**src/rtl/dcache_ctrl_if.sv**
```systemverilog
// Bundle of the pipeline-side and backing-memory-side signals of the data cache.
// The master modport is the environment (pipeline M-stage plus memory).
// The slave modport is the cache controller itself.
interface dcache_ctrl_if;
  // pipeline side
  logic        cpu_req;
  logic [3:0]  cpu_we;
  logic [31:0] cpu_addr;
  logic [31:0] cpu_wdata;
  logic [31:0] cpu_rdata;
  logic        data_ready;
  // backing-memory side
  logic        mem_req;
  logic        mem_we;
  logic [31:0] mem_addr;
  logic [3:0]  mem_wstrb;
  logic [31:0] mem_wdata;
  logic [31:0] mem_rdata;
  logic        mem_ack;

  modport master (
    output cpu_req, cpu_we, cpu_addr, cpu_wdata, mem_rdata, mem_ack,
    input  cpu_rdata, data_ready, mem_req, mem_we, mem_addr, mem_wstrb, mem_wdata
  );

  modport slave (
    input  cpu_req, cpu_we, cpu_addr, cpu_wdata, mem_rdata, mem_ack,
    output cpu_rdata, data_ready, mem_req, mem_we, mem_addr, mem_wstrb, mem_wdata
  );
endinterface

```
**src/rtl/dcache_ctrl.sv**
```systemverilog
// Blocking, write-through, no-write-allocate, direct-mapped data cache controller.
// Each line holds one 32-bit word. A read hit completes combinationally in IDLE.
// Misses and all stores go to backing memory through a req/ack handshake,
// and the access ends with a one-cycle RESP pulse.
module dcache_ctrl #(
  parameter int INDEX_W = 4
) (
  input  logic          clk,
  input  logic          rst,   // active-low, asynchronous
  dcache_ctrl_if.slave  bus
);
  localparam int TAG_W = 32 - 2 - INDEX_W;
  localparam int LINES = 1 << INDEX_W;

  localparam logic [1:0] IDLE  = 2'd0;
  localparam logic [1:0] FILL  = 2'd1;
  localparam logic [1:0] WRITE = 2'd2;
  localparam logic [1:0] RESP  = 2'd3;

  logic [1:0]       state_q, state_d;
  logic [LINES-1:0] valid_q;
  logic [TAG_W-1:0] tag_q  [LINES];
  logic [31:0]      data_q [LINES];

  logic        mem_req_q,   mem_req_d;
  logic        mem_we_q,    mem_we_d;
  logic [31:0] mem_addr_q,  mem_addr_d;
  logic [3:0]  mem_wstrb_q, mem_wstrb_d;
  logic [31:0] mem_wdata_q, mem_wdata_d;
  logic [31:0] rdata_q,     rdata_d;

  // Lookup uses the live CPU address; the fill uses the latched word address so a
  // dropped request still lands in the right line.
  logic [INDEX_W-1:0] cpu_idx, fill_idx;
  logic [TAG_W-1:0]   cpu_tag, fill_tag;
  logic               hit, rd_hit, wr_hit, fill_done;
  logic [31:0]        merged_word;

  assign cpu_idx  = bus.cpu_addr[INDEX_W+1:2];
  assign cpu_tag  = bus.cpu_addr[31:INDEX_W+2];
  assign fill_idx = mem_addr_q[INDEX_W+1:2];
  assign fill_tag = mem_addr_q[31:INDEX_W+2];

  assign hit       = valid_q[cpu_idx] && (tag_q[cpu_idx] == cpu_tag);
  assign rd_hit    = (state_q == IDLE) && bus.cpu_req && (bus.cpu_we == 4'b0000) && hit;
  assign wr_hit    = (state_q == IDLE) && bus.cpu_req && (bus.cpu_we != 4'b0000) && hit;
  assign fill_done = (state_q == FILL) && bus.mem_ack;

  // Byte-lane merge of the store data into the cached word.
  generate
    for (genvar gi = 0; gi < 4; gi++) begin : g_merge
      assign merged_word[8*gi +: 8] = bus.cpu_we[gi] ? bus.cpu_wdata[8*gi +: 8]
                                                     : data_q[cpu_idx][8*gi +: 8];
    end
  endgenerate

  // Next-state logic for the controller FSM and the memory-side request registers.
  always_comb begin
    state_d     = state_q;
    mem_req_d   = mem_req_q;
    mem_we_d    = mem_we_q;
    mem_addr_d  = mem_addr_q;
    mem_wstrb_d = mem_wstrb_q;
    mem_wdata_d = mem_wdata_q;
    rdata_d     = rdata_q;
    case (state_q)
      IDLE: begin
        if (bus.cpu_req) begin
          if (bus.cpu_we == 4'b0000) begin
            if (!hit) begin
              state_d     = FILL;
              mem_req_d   = 1'b1;
              mem_we_d    = 1'b0;
              mem_addr_d  = {bus.cpu_addr[31:2], 2'b00};
              mem_wstrb_d = bus.cpu_we;
            end
          end else begin
            state_d     = WRITE;
            mem_req_d   = 1'b1;
            mem_we_d    = 1'b1;
            mem_addr_d  = {bus.cpu_addr[31:2], 2'b00};
            mem_wstrb_d = bus.cpu_we;
            mem_wdata_d = bus.cpu_wdata;
          end
        end
      end
      FILL: begin
        if (bus.mem_ack) begin
          state_d   = RESP;
          mem_req_d = 1'b0;
          rdata_d   = bus.mem_rdata;
        end
      end
      WRITE: begin
        if (bus.mem_ack) begin
          state_d   = RESP;
          mem_req_d = 1'b0;
        end
      end
      RESP:    state_d = IDLE;
      default: state_d = IDLE;
    endcase
  end

  // Control state and valid bits; reset drops mem_req immediately.
  always_ff @(posedge clk or negedge rst) begin
    if (!rst) begin
      state_q     <= IDLE;
      valid_q     <= '0;
      mem_req_q   <= 1'b0;
      mem_we_q    <= 1'b0;
      mem_addr_q  <= '0;
      mem_wstrb_q <= '0;
      mem_wdata_q <= '0;
      rdata_q     <= '0;
    end else begin
      state_q     <= state_d;
      mem_req_q   <= mem_req_d;
      mem_we_q    <= mem_we_d;
      mem_addr_q  <= mem_addr_d;
      mem_wstrb_q <= mem_wstrb_d;
      mem_wdata_q <= mem_wdata_d;
      rdata_q     <= rdata_d;
      if (fill_done) begin
        valid_q[fill_idx] <= 1'b1;
      end
    end
  end

  // Tag and data arrays: refill on ack, store-hit merge in place.
  always_ff @(posedge clk) begin
    if (fill_done) begin
      data_q[fill_idx] <= bus.mem_rdata;
      tag_q[fill_idx]  <= fill_tag;
    end else if (wr_hit) begin
      data_q[cpu_idx]  <= merged_word;
    end
  end

  assign bus.data_ready = rd_hit || (state_q == RESP);
  assign bus.cpu_rdata  = rd_hit ? data_q[cpu_idx] : rdata_q;
  assign bus.mem_req    = mem_req_q;
  assign bus.mem_we     = mem_we_q;
  assign bus.mem_addr   = mem_addr_q;
  assign bus.mem_wstrb  = mem_wstrb_q;
  assign bus.mem_wdata  = mem_wdata_q;
endmodule

```
**src/flat_wrapper.sv**
```systemverilog
// flat-port wrapper written by rule: the top's interface ports become plain ports
module dcache_ctrl_flat 
#(
  parameter int INDEX_W = 4
)
  (clk, rst, bus_cpu_req, bus_cpu_we, bus_cpu_addr, bus_cpu_wdata, bus_mem_rdata, bus_mem_ack, bus_cpu_rdata, bus_data_ready, bus_mem_req, bus_mem_we, bus_mem_addr, bus_mem_wstrb, bus_mem_wdata);
  dcache_ctrl_if bus_i ();
  input  logic clk;
  input  logic rst;
  input wire logic [$bits(bus_i.cpu_req)-1:0] bus_cpu_req;
  input wire logic [$bits(bus_i.cpu_we)-1:0] bus_cpu_we;
  input wire logic [$bits(bus_i.cpu_addr)-1:0] bus_cpu_addr;
  input wire logic [$bits(bus_i.cpu_wdata)-1:0] bus_cpu_wdata;
  input wire logic [$bits(bus_i.mem_rdata)-1:0] bus_mem_rdata;
  input wire logic [$bits(bus_i.mem_ack)-1:0] bus_mem_ack;
  output wire logic [$bits(bus_i.cpu_rdata)-1:0] bus_cpu_rdata;
  output wire logic [$bits(bus_i.data_ready)-1:0] bus_data_ready;
  output wire logic [$bits(bus_i.mem_req)-1:0] bus_mem_req;
  output wire logic [$bits(bus_i.mem_we)-1:0] bus_mem_we;
  output wire logic [$bits(bus_i.mem_addr)-1:0] bus_mem_addr;
  output wire logic [$bits(bus_i.mem_wstrb)-1:0] bus_mem_wstrb;
  output wire logic [$bits(bus_i.mem_wdata)-1:0] bus_mem_wdata;
  assign bus_i.cpu_req = bus_cpu_req;
  assign bus_i.cpu_we = bus_cpu_we;
  assign bus_i.cpu_addr = bus_cpu_addr;
  assign bus_i.cpu_wdata = bus_cpu_wdata;
  assign bus_i.mem_rdata = bus_mem_rdata;
  assign bus_i.mem_ack = bus_mem_ack;
  assign bus_cpu_rdata = bus_i.cpu_rdata;
  assign bus_data_ready = bus_i.data_ready;
  assign bus_mem_req = bus_i.mem_req;
  assign bus_mem_we = bus_i.mem_we;
  assign bus_mem_addr = bus_i.mem_addr;
  assign bus_mem_wstrb = bus_i.mem_wstrb;
  assign bus_mem_wdata = bus_i.mem_wdata;
  dcache_ctrl #(.INDEX_W(INDEX_W)) u_core (.clk(clk), .rst(rst), .bus(bus_i));
endmodule
```
**config.mk**
```make
export PLATFORM = ihp-sg13g2
export DESIGN_NAME = dcache_ctrl_flat
export DESIGN_NICKNAME = d
export VERILOG_FILES = /design/src/rtl/dcache_ctrl_if.sv /design/src/rtl/dcache_ctrl.sv /design/src/flat_wrapper.sv
export SDC_FILE = /design/constraint.sdc
export NUM_CORES = 1
export LEC_CHECK = 0
export BUFFER_PORTS_ARGS = -buffer_cell sg13g2_buf_4
export CAP_MARGIN = 20
export CORE_UTILIZATION = 30
export CTS_CLUSTER_DIAMETER = 80
export DETAILED_ROUTE_END_ITERATION = 8
export GPL_TIMING_DRIVEN = 1
export SYNTH_ARGS = -nofsm -noshare
export SYNTH_HDL_FRONTEND = slang
export SYNTH_SLANG_ARGS = --single-unit
```
**constraint.sdc**
```tcl
create_clock -name clk -period 1.75 [get_ports clk]
set_input_delay 0.0875 -clock clk [delete_from_list [all_inputs] [get_ports clk]]
set_output_delay 0.0875 -clock clk [all_outputs]
set_load 0.03 [all_outputs]
```
==> results of run 1 <==
cell type report:
cell class	count	area [µm²]
inverter	13	70.76
clock inverter	2	12.70
clock buffer	195	8758
antenna	1	5.443
tie	930	6750
timing repair buffer	1912	26400
multi-input combinational	3620	46660
sequential	1046	51250
fill	20610	209400
repair_timing:
item                                    CTS  global route
setup buffers                            37            43
endpoints found under the setup margin  643           713
hold buffers                            101             0
endpoints found under the hold margin   211             0
pin swaps                               344            86
gates resized for setup                 291            97
report_power, final:
part           switching [µW]  internal (µW)  total [µW]
Clock                    8110          16100       24200
Combinational            9270          12400       21700
Sequential               3690          45200       48900
Total                   21100          73600       94700
routing by layer:
metal,GRT usage,wire length [µm],share of wire
Metal3,0.1634,141700,0.46
Metal4,0.004338,18440,0.060
Metal5,0.0002642,740,0.0024
Metal2,0.2258,145600,0.48
worst register-to-register path: stages (launching register included):
cell and delay (ns):
dfrbpq_1 0.18, mux4_1 0.20, xor2_1 0.13, a221oi_1 0.15, a21oi_1 0.16, nor4_1 0.17
and3_2 0.21, buf_1 0.08, nand3_1 0.22, buf_8 0.17, buf_16 0.10, buf_8 0.08
buf_16 0.07, buf_16 0.07, buf_16 0.07, buf_4 0.07, o21ai_1 0.08, a21o_1 0.09
stage by stage:
| stage | setup slack [ns] | area, µm² |
|---|---|---|
| 3_3_place_gp | -1.008 | 124700 |
| 3_5_place_dp | -1.194 | 124700 |
| 4_1_cts | -1.043 | 138800 |
| 5_1_grt | -1.223 | 139900 |
| 6_report | -0.8984 | 139900 |
| 2_1_floorplan | -0.1915 | 112900 |
how the worst max path moves through the flow:
stage,depth (start not counted),from,slack [ns],endpoint
2_1_floorplan,14,bus_cpu_addr[3],-0.19,bus_cpu_rdata[10]
3_3_place_gp,17,bus_cpu_addr[3],-1.01,u_core.data_q[12][10]
3_5_place_dp,18,bus_cpu_addr[2],-1.19,u_core.data_q[7][29]
4_1_cts,11,u_core.tag_q[6][0],-1.04,bus_cpu_rdata[16]
5_1_grt,12,u_core.tag_q[14][5],-1.22,bus_cpu_rdata[18]
6_report,12,u_core.tag_q[7][10],-0.90,bus_cpu_rdata[12]
cells in the mapped netlist, drive strengths merged:
library cell / n / area, µm²
nor2: 33 / 243.1
nand2b: 19 / 172.4
nand3b: 3 / 38.10
nand4: 5 / 54.43
mux4: 262 / 9983
a21oi: 6 / 59.88
nor2b: 314 / 2849
nor3: 21 / 190.5
inv: 13 / 70.76
a221oi: 7 / 101.6
a22oi: 104 / 1128
or4: 1 / 14.52
and3: 3 / 38.10
xnor2: 17 / 246.8
tiehi: 1 / 7.258
buf: 659 / 7582
dfrbpq: 1046 / 51240
nand2: 973 / 7076
a21o: 411 / 5220
tielo: 1 / 7.258
o21ai: 528 / 4790
and4: 2 / 29.03
mux2: 649 / 11780
xor2: 18 / 261.3
nand3: 10 / 90.72
or2: 12 / 108.9
and2: 215 / 1950
nor4: 7 / 97.98
cells by family (layout without fill, tap and decap cells):
group / Yosys count / in the layout
compound gates: 1056 / 1056
simple gates: 1618 / 1618
other cells: 2 / 931
mux: 911 / 911
flops: 1046 / 1046
xor+xnor: 35 / 35
buf+inv: 672 / 2122
registers in the layout, summed over array words and instances (netlist names):
register / count
u_core.bus.mem_addr: 30
u_core.bus.mem_wstrb: 4
u_core.tag_q: 416
u_core.bus.mem_req: 1
u_core.rdata_q: 32
u_core.valid_q: 16
u_core.state_q: 2
u_core.bus.mem_wdata: 32
u_core.data_q: 512
u_core.bus.mem_we: 1
==> insert_results.sql, run 1 <==
INSERT INTO impl_metrics (metric_group, metric, value, unit) VALUES
('run_status', 'status', 'complete, but fails checks', ''),
('run_status', 'violations', 'fanout limit, setup timing', ''),
('critical_path', 'critical_path.startpoint_type', 'flip-flop', ''),
('pwr', 'total_power', '94710', 'µW'),
('placement', 'globalplace.congestion', '0.5585', ''),
('floorplanning', 'chipWidth', '627.8', 'µm'),
('critical_path', 'critical-path-slowest-cell', 'and3_2', ''),
('route', 'final_antenna_net_count', '0', ''),
('pwr', 'power.leakage', '14.23', 'µW'),
('timing', 'worst_slack', '-0.8984', 'ns'),
('worst_hold_path', 'min_delay_worst_endpoint', 'u_core.data_q[5][22]', ''),
('synth', 'yosys.area_share.xor_xnor', '0.004819', ''),
('pwr', 'cellPowerDensity', '676.9', 'mW/mm²'),
('timing', 'worst-slew-pin-transition', '0.5829', 'ns'),
('synth', 'synth_compound_gate_area_share', '0.1072', ''),
('floorplanning', 'die_outline_area', '0.3942', 'mm²'),
('grt', 'grt-ovfl-total', '0', ''),
('worst_hold_path', 'whs_path_depth', '5', ''),
('timing', 'finalHoldWorstSlack', '0.1687', 'ns'),
('synth', 'main_combinational_cell_family_by_area_after_synthesis', 'multiplexers', ''),
('synth', 'yosys.area_share.simple', '0.1229', ''),
('route', 'wire_per_inst', '39.71', 'µm'),
('critical_path', 'critical_path.n_buffers_inverters', '3', ''),
('placement', 'placement.io_buffers', '202', ''),
('route', 'route.vias.total', '48950', ''),
('clocking', 'insertion_delay', '0.45', 'ns'),
('synth', 'post_synth_mux_area_share', '0.2064', ''),
('critical_path', 'r2r_start', 'u_core.tag_q[10][11]', ''),
('floorplanning', 'dieHeight', '627.8', 'µm'),
('critical_path', 'crit_required', '1.66', 'ns'),
('run', 'maxCapViolCount', '0', ''),
('floorplanning', 'design.core.area', '0.3493', 'mm²'),
('placement', 'dp_hpwl', '234300', 'µm'),
('timing', 'post-route-period-util', '1.513', ''),
('clocking', 'cts.root.buffer_cell', 'buf_16', ''),
('critical_path', 'cpLargestDelayFamily', 'multiplexers', ''),
('final_layout', 'fin_cells', '7719', ''),
('floorplanning', 'std_cell_rows', '156', ''),
('final_layout', 'final_core_utilization', '0.4006', ''),
('timing', 'report.final.slew_viol_count', '0', ''),
('critical_path', 'worst_path_cell_chain', 'mux4_1 > mux2_1 > mux2_2 > xnor2_1 > and4_1 > and4_1 > and3_2 > nand3_1 > buf_8 > buf_1 > mux2_2 > buf_8', ''),
('floorplanning', 'num_tap_cells', '0', ''),
('final_layout', 'fraction_of_layout_cells_with_a_size_suffix_above_1', '0.1520', ''),
('pwr', 'power.ir.vdd_worst', '49.79', 'mV'),
('final_layout', 'nNetsFinal', '7810', ''),
('timing', 'setup_viol', '658', ''),
('synth', 'netlist_area', '0.1054', 'mm²'),
('synth', 'synth_warnings', '1', ''),
('critical_path', 'reg2reg_depth', '17', ''),
('critical_path', 'critical_path_peak_fanout', '8', ''),
('clocking', 'cts.clk_slew.worst_paths', '0.03', 'ns'),
('route', 'drt_first_pass_iters', '5', ''),
('final_layout', 'area_growth_syn_to_layout', '32.70', '%'),
('final_layout', 'final_common_cell', 'dfrbpq_1', ''),
('timing', 'fanout_violations', '2', ''),
('timing', 'final.setup.tns', '-351.79', 'ns'),
('critical_path', 'r2r-end', 'u_core.data_q[13][20]', ''),
('critical_path', 'timing.critical_path.to_type', 'primary output', ''),
('grt', 'pin_count_of_the_biggest_net_entering_global_routing', '17', ''),
('synth', 'postSynthRegisterBits', '1046', ''),
('route', 'post-route-drc-count', '0', ''),
('clocking', 'clock-sinks', '1046', ''),
('floorplanning', 'io_pins', '207', ''),
('critical_path', 'critPathArrivalTime', '2.56', 'ns'),
('worst_hold_path', 'path_type_of_the_worst_min_delay_path', 'primary input to flip-flop', ''),
('grt', 'groute.usage.overall', '0.09715', ''),
('placement', 'place.detailed.instances', '7359', ''),
('floorplanning', 'initial_cell_density_of_the_core', '0.3019', ''),
('clocking', 'cts-root-to-sink-buffers', '4', ''),
('timing', 'finalHoldViolations', '0', ''),
('timing', 'setup_skew', '0.04135', 'ns');
Note: power is estimated with default switching activity, not from simulation.
==> run 2, diff against run 1 <==
Settings changed: CORE_MARGIN from default to 17, RECOVER_POWER from default to 50.
==> insert_results.sql, run 2 (synthesized netlist as in run 1, its figures left out) <==
INSERT INTO impl_metrics (metric_group, metric, value, unit) VALUES
('run_status', 'status', 'complete, but fails checks', ''),
('run_status', 'violations', 'fanout limit, setup timing', ''),
('clocking', 'clock_tree.htree_level_count', '5', ''),
('route', 'route.vias.total', '48740', ''),
('critical_path', 'reg2reg_depth', '15', ''),
('final_layout', 'regArea', '0.05124', 'mm²'),
('critical_path', 'worst_path_cell_chain', 'mux2_1 > mux4_1 > xor2_1 > a221oi_1 > and4_1 > and4_1 > and3_2 > nand3_1 > buf_8 > buf_8 > mux2_2 > buf_4', ''),
('placement', 'post-place-ws', '-0.9975', 'ns'),
('final_layout', 'nNetsFinal', '7802', ''),
('route', 'drt_wl_total', '308300', 'µm'),
('placement', 'dp_hpwl', '235600', 'µm'),
('pwr', 'power.ir.vdd_worst', '17.34', 'mV'),
('critical_path', 'timing.critical_path.from', 'u_core.tag_q[7][9]', ''),
('clocking', 'cts_inserted_buffers', '183', ''),
('floorplanning', 'std_cell_rows', '156', ''),
('placement', 'placement.io_buffers', '202', ''),
('clocking', 'clock-sinks', '1046', ''),
('route', 'avgViaCountPerCell', '6.321', ''),
('final_layout', 'diodes', '0', ''),
('floorplanning', 'die_outline_area', '0.3929', 'mm²'),
('timing', 'post-route-min-period', '2.668', 'ns'),
('critical_path', 'critical-path-slowest-cell', 'mux4_1', ''),
('clocking', 'insertion_delay', '0.45', 'ns'),
('route', 'wire_per_inst', '39.99', 'µm'),
('floorplanning', 'num_tap_cells', '0', ''),
('final_layout', 'largest_register_ffs', '512', ''),
('floorplanning', 'dieHeight', '626.8', 'µm'),
('grt', 'grt-ovfl-total', '0', ''),
('critical_path', 'ff2ff_setup_slack', '-0.71', 'ns'),
('worst_hold_path', 'path_type_of_the_worst_min_delay_path', 'primary input to flip-flop', ''),
('timing', 'worst-slew-pin-transition', '0.7137', 'ns'),
('final_layout', 'fraction_of_layout_cells_with_a_size_suffix_above_1', '0.1425', ''),
('grt', 'number_of_antenna_violations_at_the_first_check_in_global_routing', '4', ''),
('critical_path', 'worst_stage_delay_on_the_critical_path', '0.23', 'ns'),
('timing', 'fmax', '0.3747', 'GHz'),
('grt', 'vias_in_the_first_global_route', '48980', ''),
('route', 'drt_iter0_drc', '3372', ''),
('critical_path', 'crit_required', '1.66', 'ns'),
('clocking', 'cts.clk_slew.worst_paths', '0.02', 'ns'),
('timing', 'worst_slack', '-0.9185', 'ns'),
('critical_path', 'critPathArrivalTime', '2.58', 'ns'),
('timing', 'report.final.slew_viol_count', '0', ''),
('pwr', 'power.leakage', '14.27', 'µW'),
('final_layout', 'top_register', 'u_core.data_q', ''),
('floorplanning', 'io_pins', '207', ''),
('final_layout', 'fin_area', '0.1397', 'mm²'),
('route', 'post-route-drc-count', '0', ''),
('placement', 'dpl-instance-area', '0.1248', 'mm²'),
('floorplanning', 'initial_cell_density_of_the_core', '0.3019', ''),
('final_layout', 'multiInputGateArea', '0.04665', 'mm²'),
('pwr', 'cellPowerDensity', '673.0', 'mW/mm²'),
('critical_path', 'r2r_start', 'u_core.tag_q[7][9]', ''),
('critical_path', 'timing.critical_path.to_type', 'primary output', ''),
('final_layout', 'final_common_cell', 'dfrbpq_1', ''),
('timing', 'fanout_violations', '1', ''),
('final_layout', 'biggestRegsByFlops', 'u_core.data_q: 512 flops, u_core.tag_q: 416 flops', ''),
('grt', 'groute.usage.overall', '0.09762', ''),
('floorplanning', 'chipWidth', '626.8', 'µm'),
('clocking', 'cts.root.buffer_cell', 'buf_16', ''),
('route', 'final_antenna_net_count', '0', ''),
('critical_path', 'critical_path_peak_fanout', '6', ''),
('timing', 'setup_skew', '0.04363', 'ns'),
('final_layout', 'most_frequent_cells_in_the_layout', 'dfrbpq_1 (1045), buf_1 (968), nand2_1 (954), tiehi (928), mux2_1 (616)', ''),
('grt', 'pin_count_of_the_biggest_net_entering_global_routing', '17', ''),
('floorplanning', 'design.core.area', '0.3493', 'mm²'),
('final_layout', 'area_growth_syn_to_layout', '32.51', '%'),
('timing', 'post-route-period-util', '1.525', ''),
('clocking', 'cts-root-to-sink-buffers', '4', ''),
('placement', 'globalplace.congestion', '0.5630', ''),
('timing', 'setup_viol', '852', ''),
('grt', 'grt_first_pass_wirelength', '433000', 'µm'),
('clocking', 'tritoncts', 'built', ''),
('timing', 'grt_setup_unrepaired', 'true', ''),
('critical_path', 'critical_path.startpoint_type', 'flip-flop', ''),
('critical_path', 'r2r-end', 'u_core.data_q[12][26]', ''),
('critical_path', 'critPathCapture', 'bus_cpu_rdata[7]', ''),
('run', 'maxCapViolCount', '0', ''),
('route', 'drt_first_pass_iters', '5', ''),
('timing', 'finalHoldViolations', '0', ''),
('critical_path', 'path_class', 'flip-flop to primary output', ''),
('timing', 'maxSlewHeadroom', '0.7154', ''),
('final_layout', 'fill_cells', '20560', '');
[run 2: final cells by class]
| type | instances | share of cell area |
|---|---|---|
| Inverter | 13 | 0.0005065 |
| Sequential cell | 1046 | 0.3668 |
| Multi-Input combinational cell | 3620 | 0.3339 |
| Clock buffer | 191 | 0.06201 |
| Tie cell | 930 | 0.04831 |
| Clock inverter | 7 | 0.0003636 |
| Timing Repair Buffer | 1904 | 0.1881 |
[run 2: timing repair]
action / CTS / global route
resized for setup: 295 / 125
setup endpoints to repair: 613 / 814
hold buffers: 95 / 1
pin swaps: 288 / 133
gates cloned: 0 / 0
setup buffers: 44 / 35
endpoints found under the hold margin: 239 / 1
[run 2: worst max-delay path: cells and delay by family, from the launching register on]
family	cells	cell delay (ns)
buf+inv	3	0.37
xor+xnor	1	0.15
compound gates	1	0.16
simple gates	4	0.76
mux	3	0.50
flops	1	0.18
[run 2: power by group]
part | switching, µW | total [µW] | internal, µW
logic | 9270 | 21100 | 11800
clock network | 8140 | 24100 | 15900
registers | 3710 | 48900 | 45200
[run 2: worst min path at each step]
stage / from / end / cells after the start
after floorplan: rst / u_core.bus.mem_addr[10] / 0
after global placement: u_core.data_q[0][1] / u_core.data_q[0][1] / 2
after detailed placement: u_core.data_q[1][25] / u_core.data_q[1][25] / 2
after CTS: bus_cpu_we[0] / u_core.bus.mem_wstrb[0] / 4
after global routing: bus_cpu_addr[14] / u_core.bus.mem_addr[14] / 3
final: bus_cpu_we[2] / u_core.bus.mem_wstrb[2] / 4
[run 2: routing by layer]
layer   up-vias  global-route usage  wire length [µm]
Metal5        -            0.001129              1385
Metal4       64            0.007728             19020
Metal3     2014              0.1628            141300
Metal2    23280              0.2248            146700
Metal1    23380                   -                 -
[run 2: through the flow]
stage,hold slack [ns],total power [µW],setup TNS (ns),util,instances
final,0.1404,94020,-368.56,0.4000,7711
after CTS,0.02895,94160,-395.62,0.3983,7695
after detailed placement,0.2876,69890,-488.74,0.3574,7359
after floorplan,0.1845,61060,-48.56,-,6268
after global placement,0.2820,69240,-494.57,0.3574,7359
after global routing,0.03647,97050,-586.58,0.4000,7711
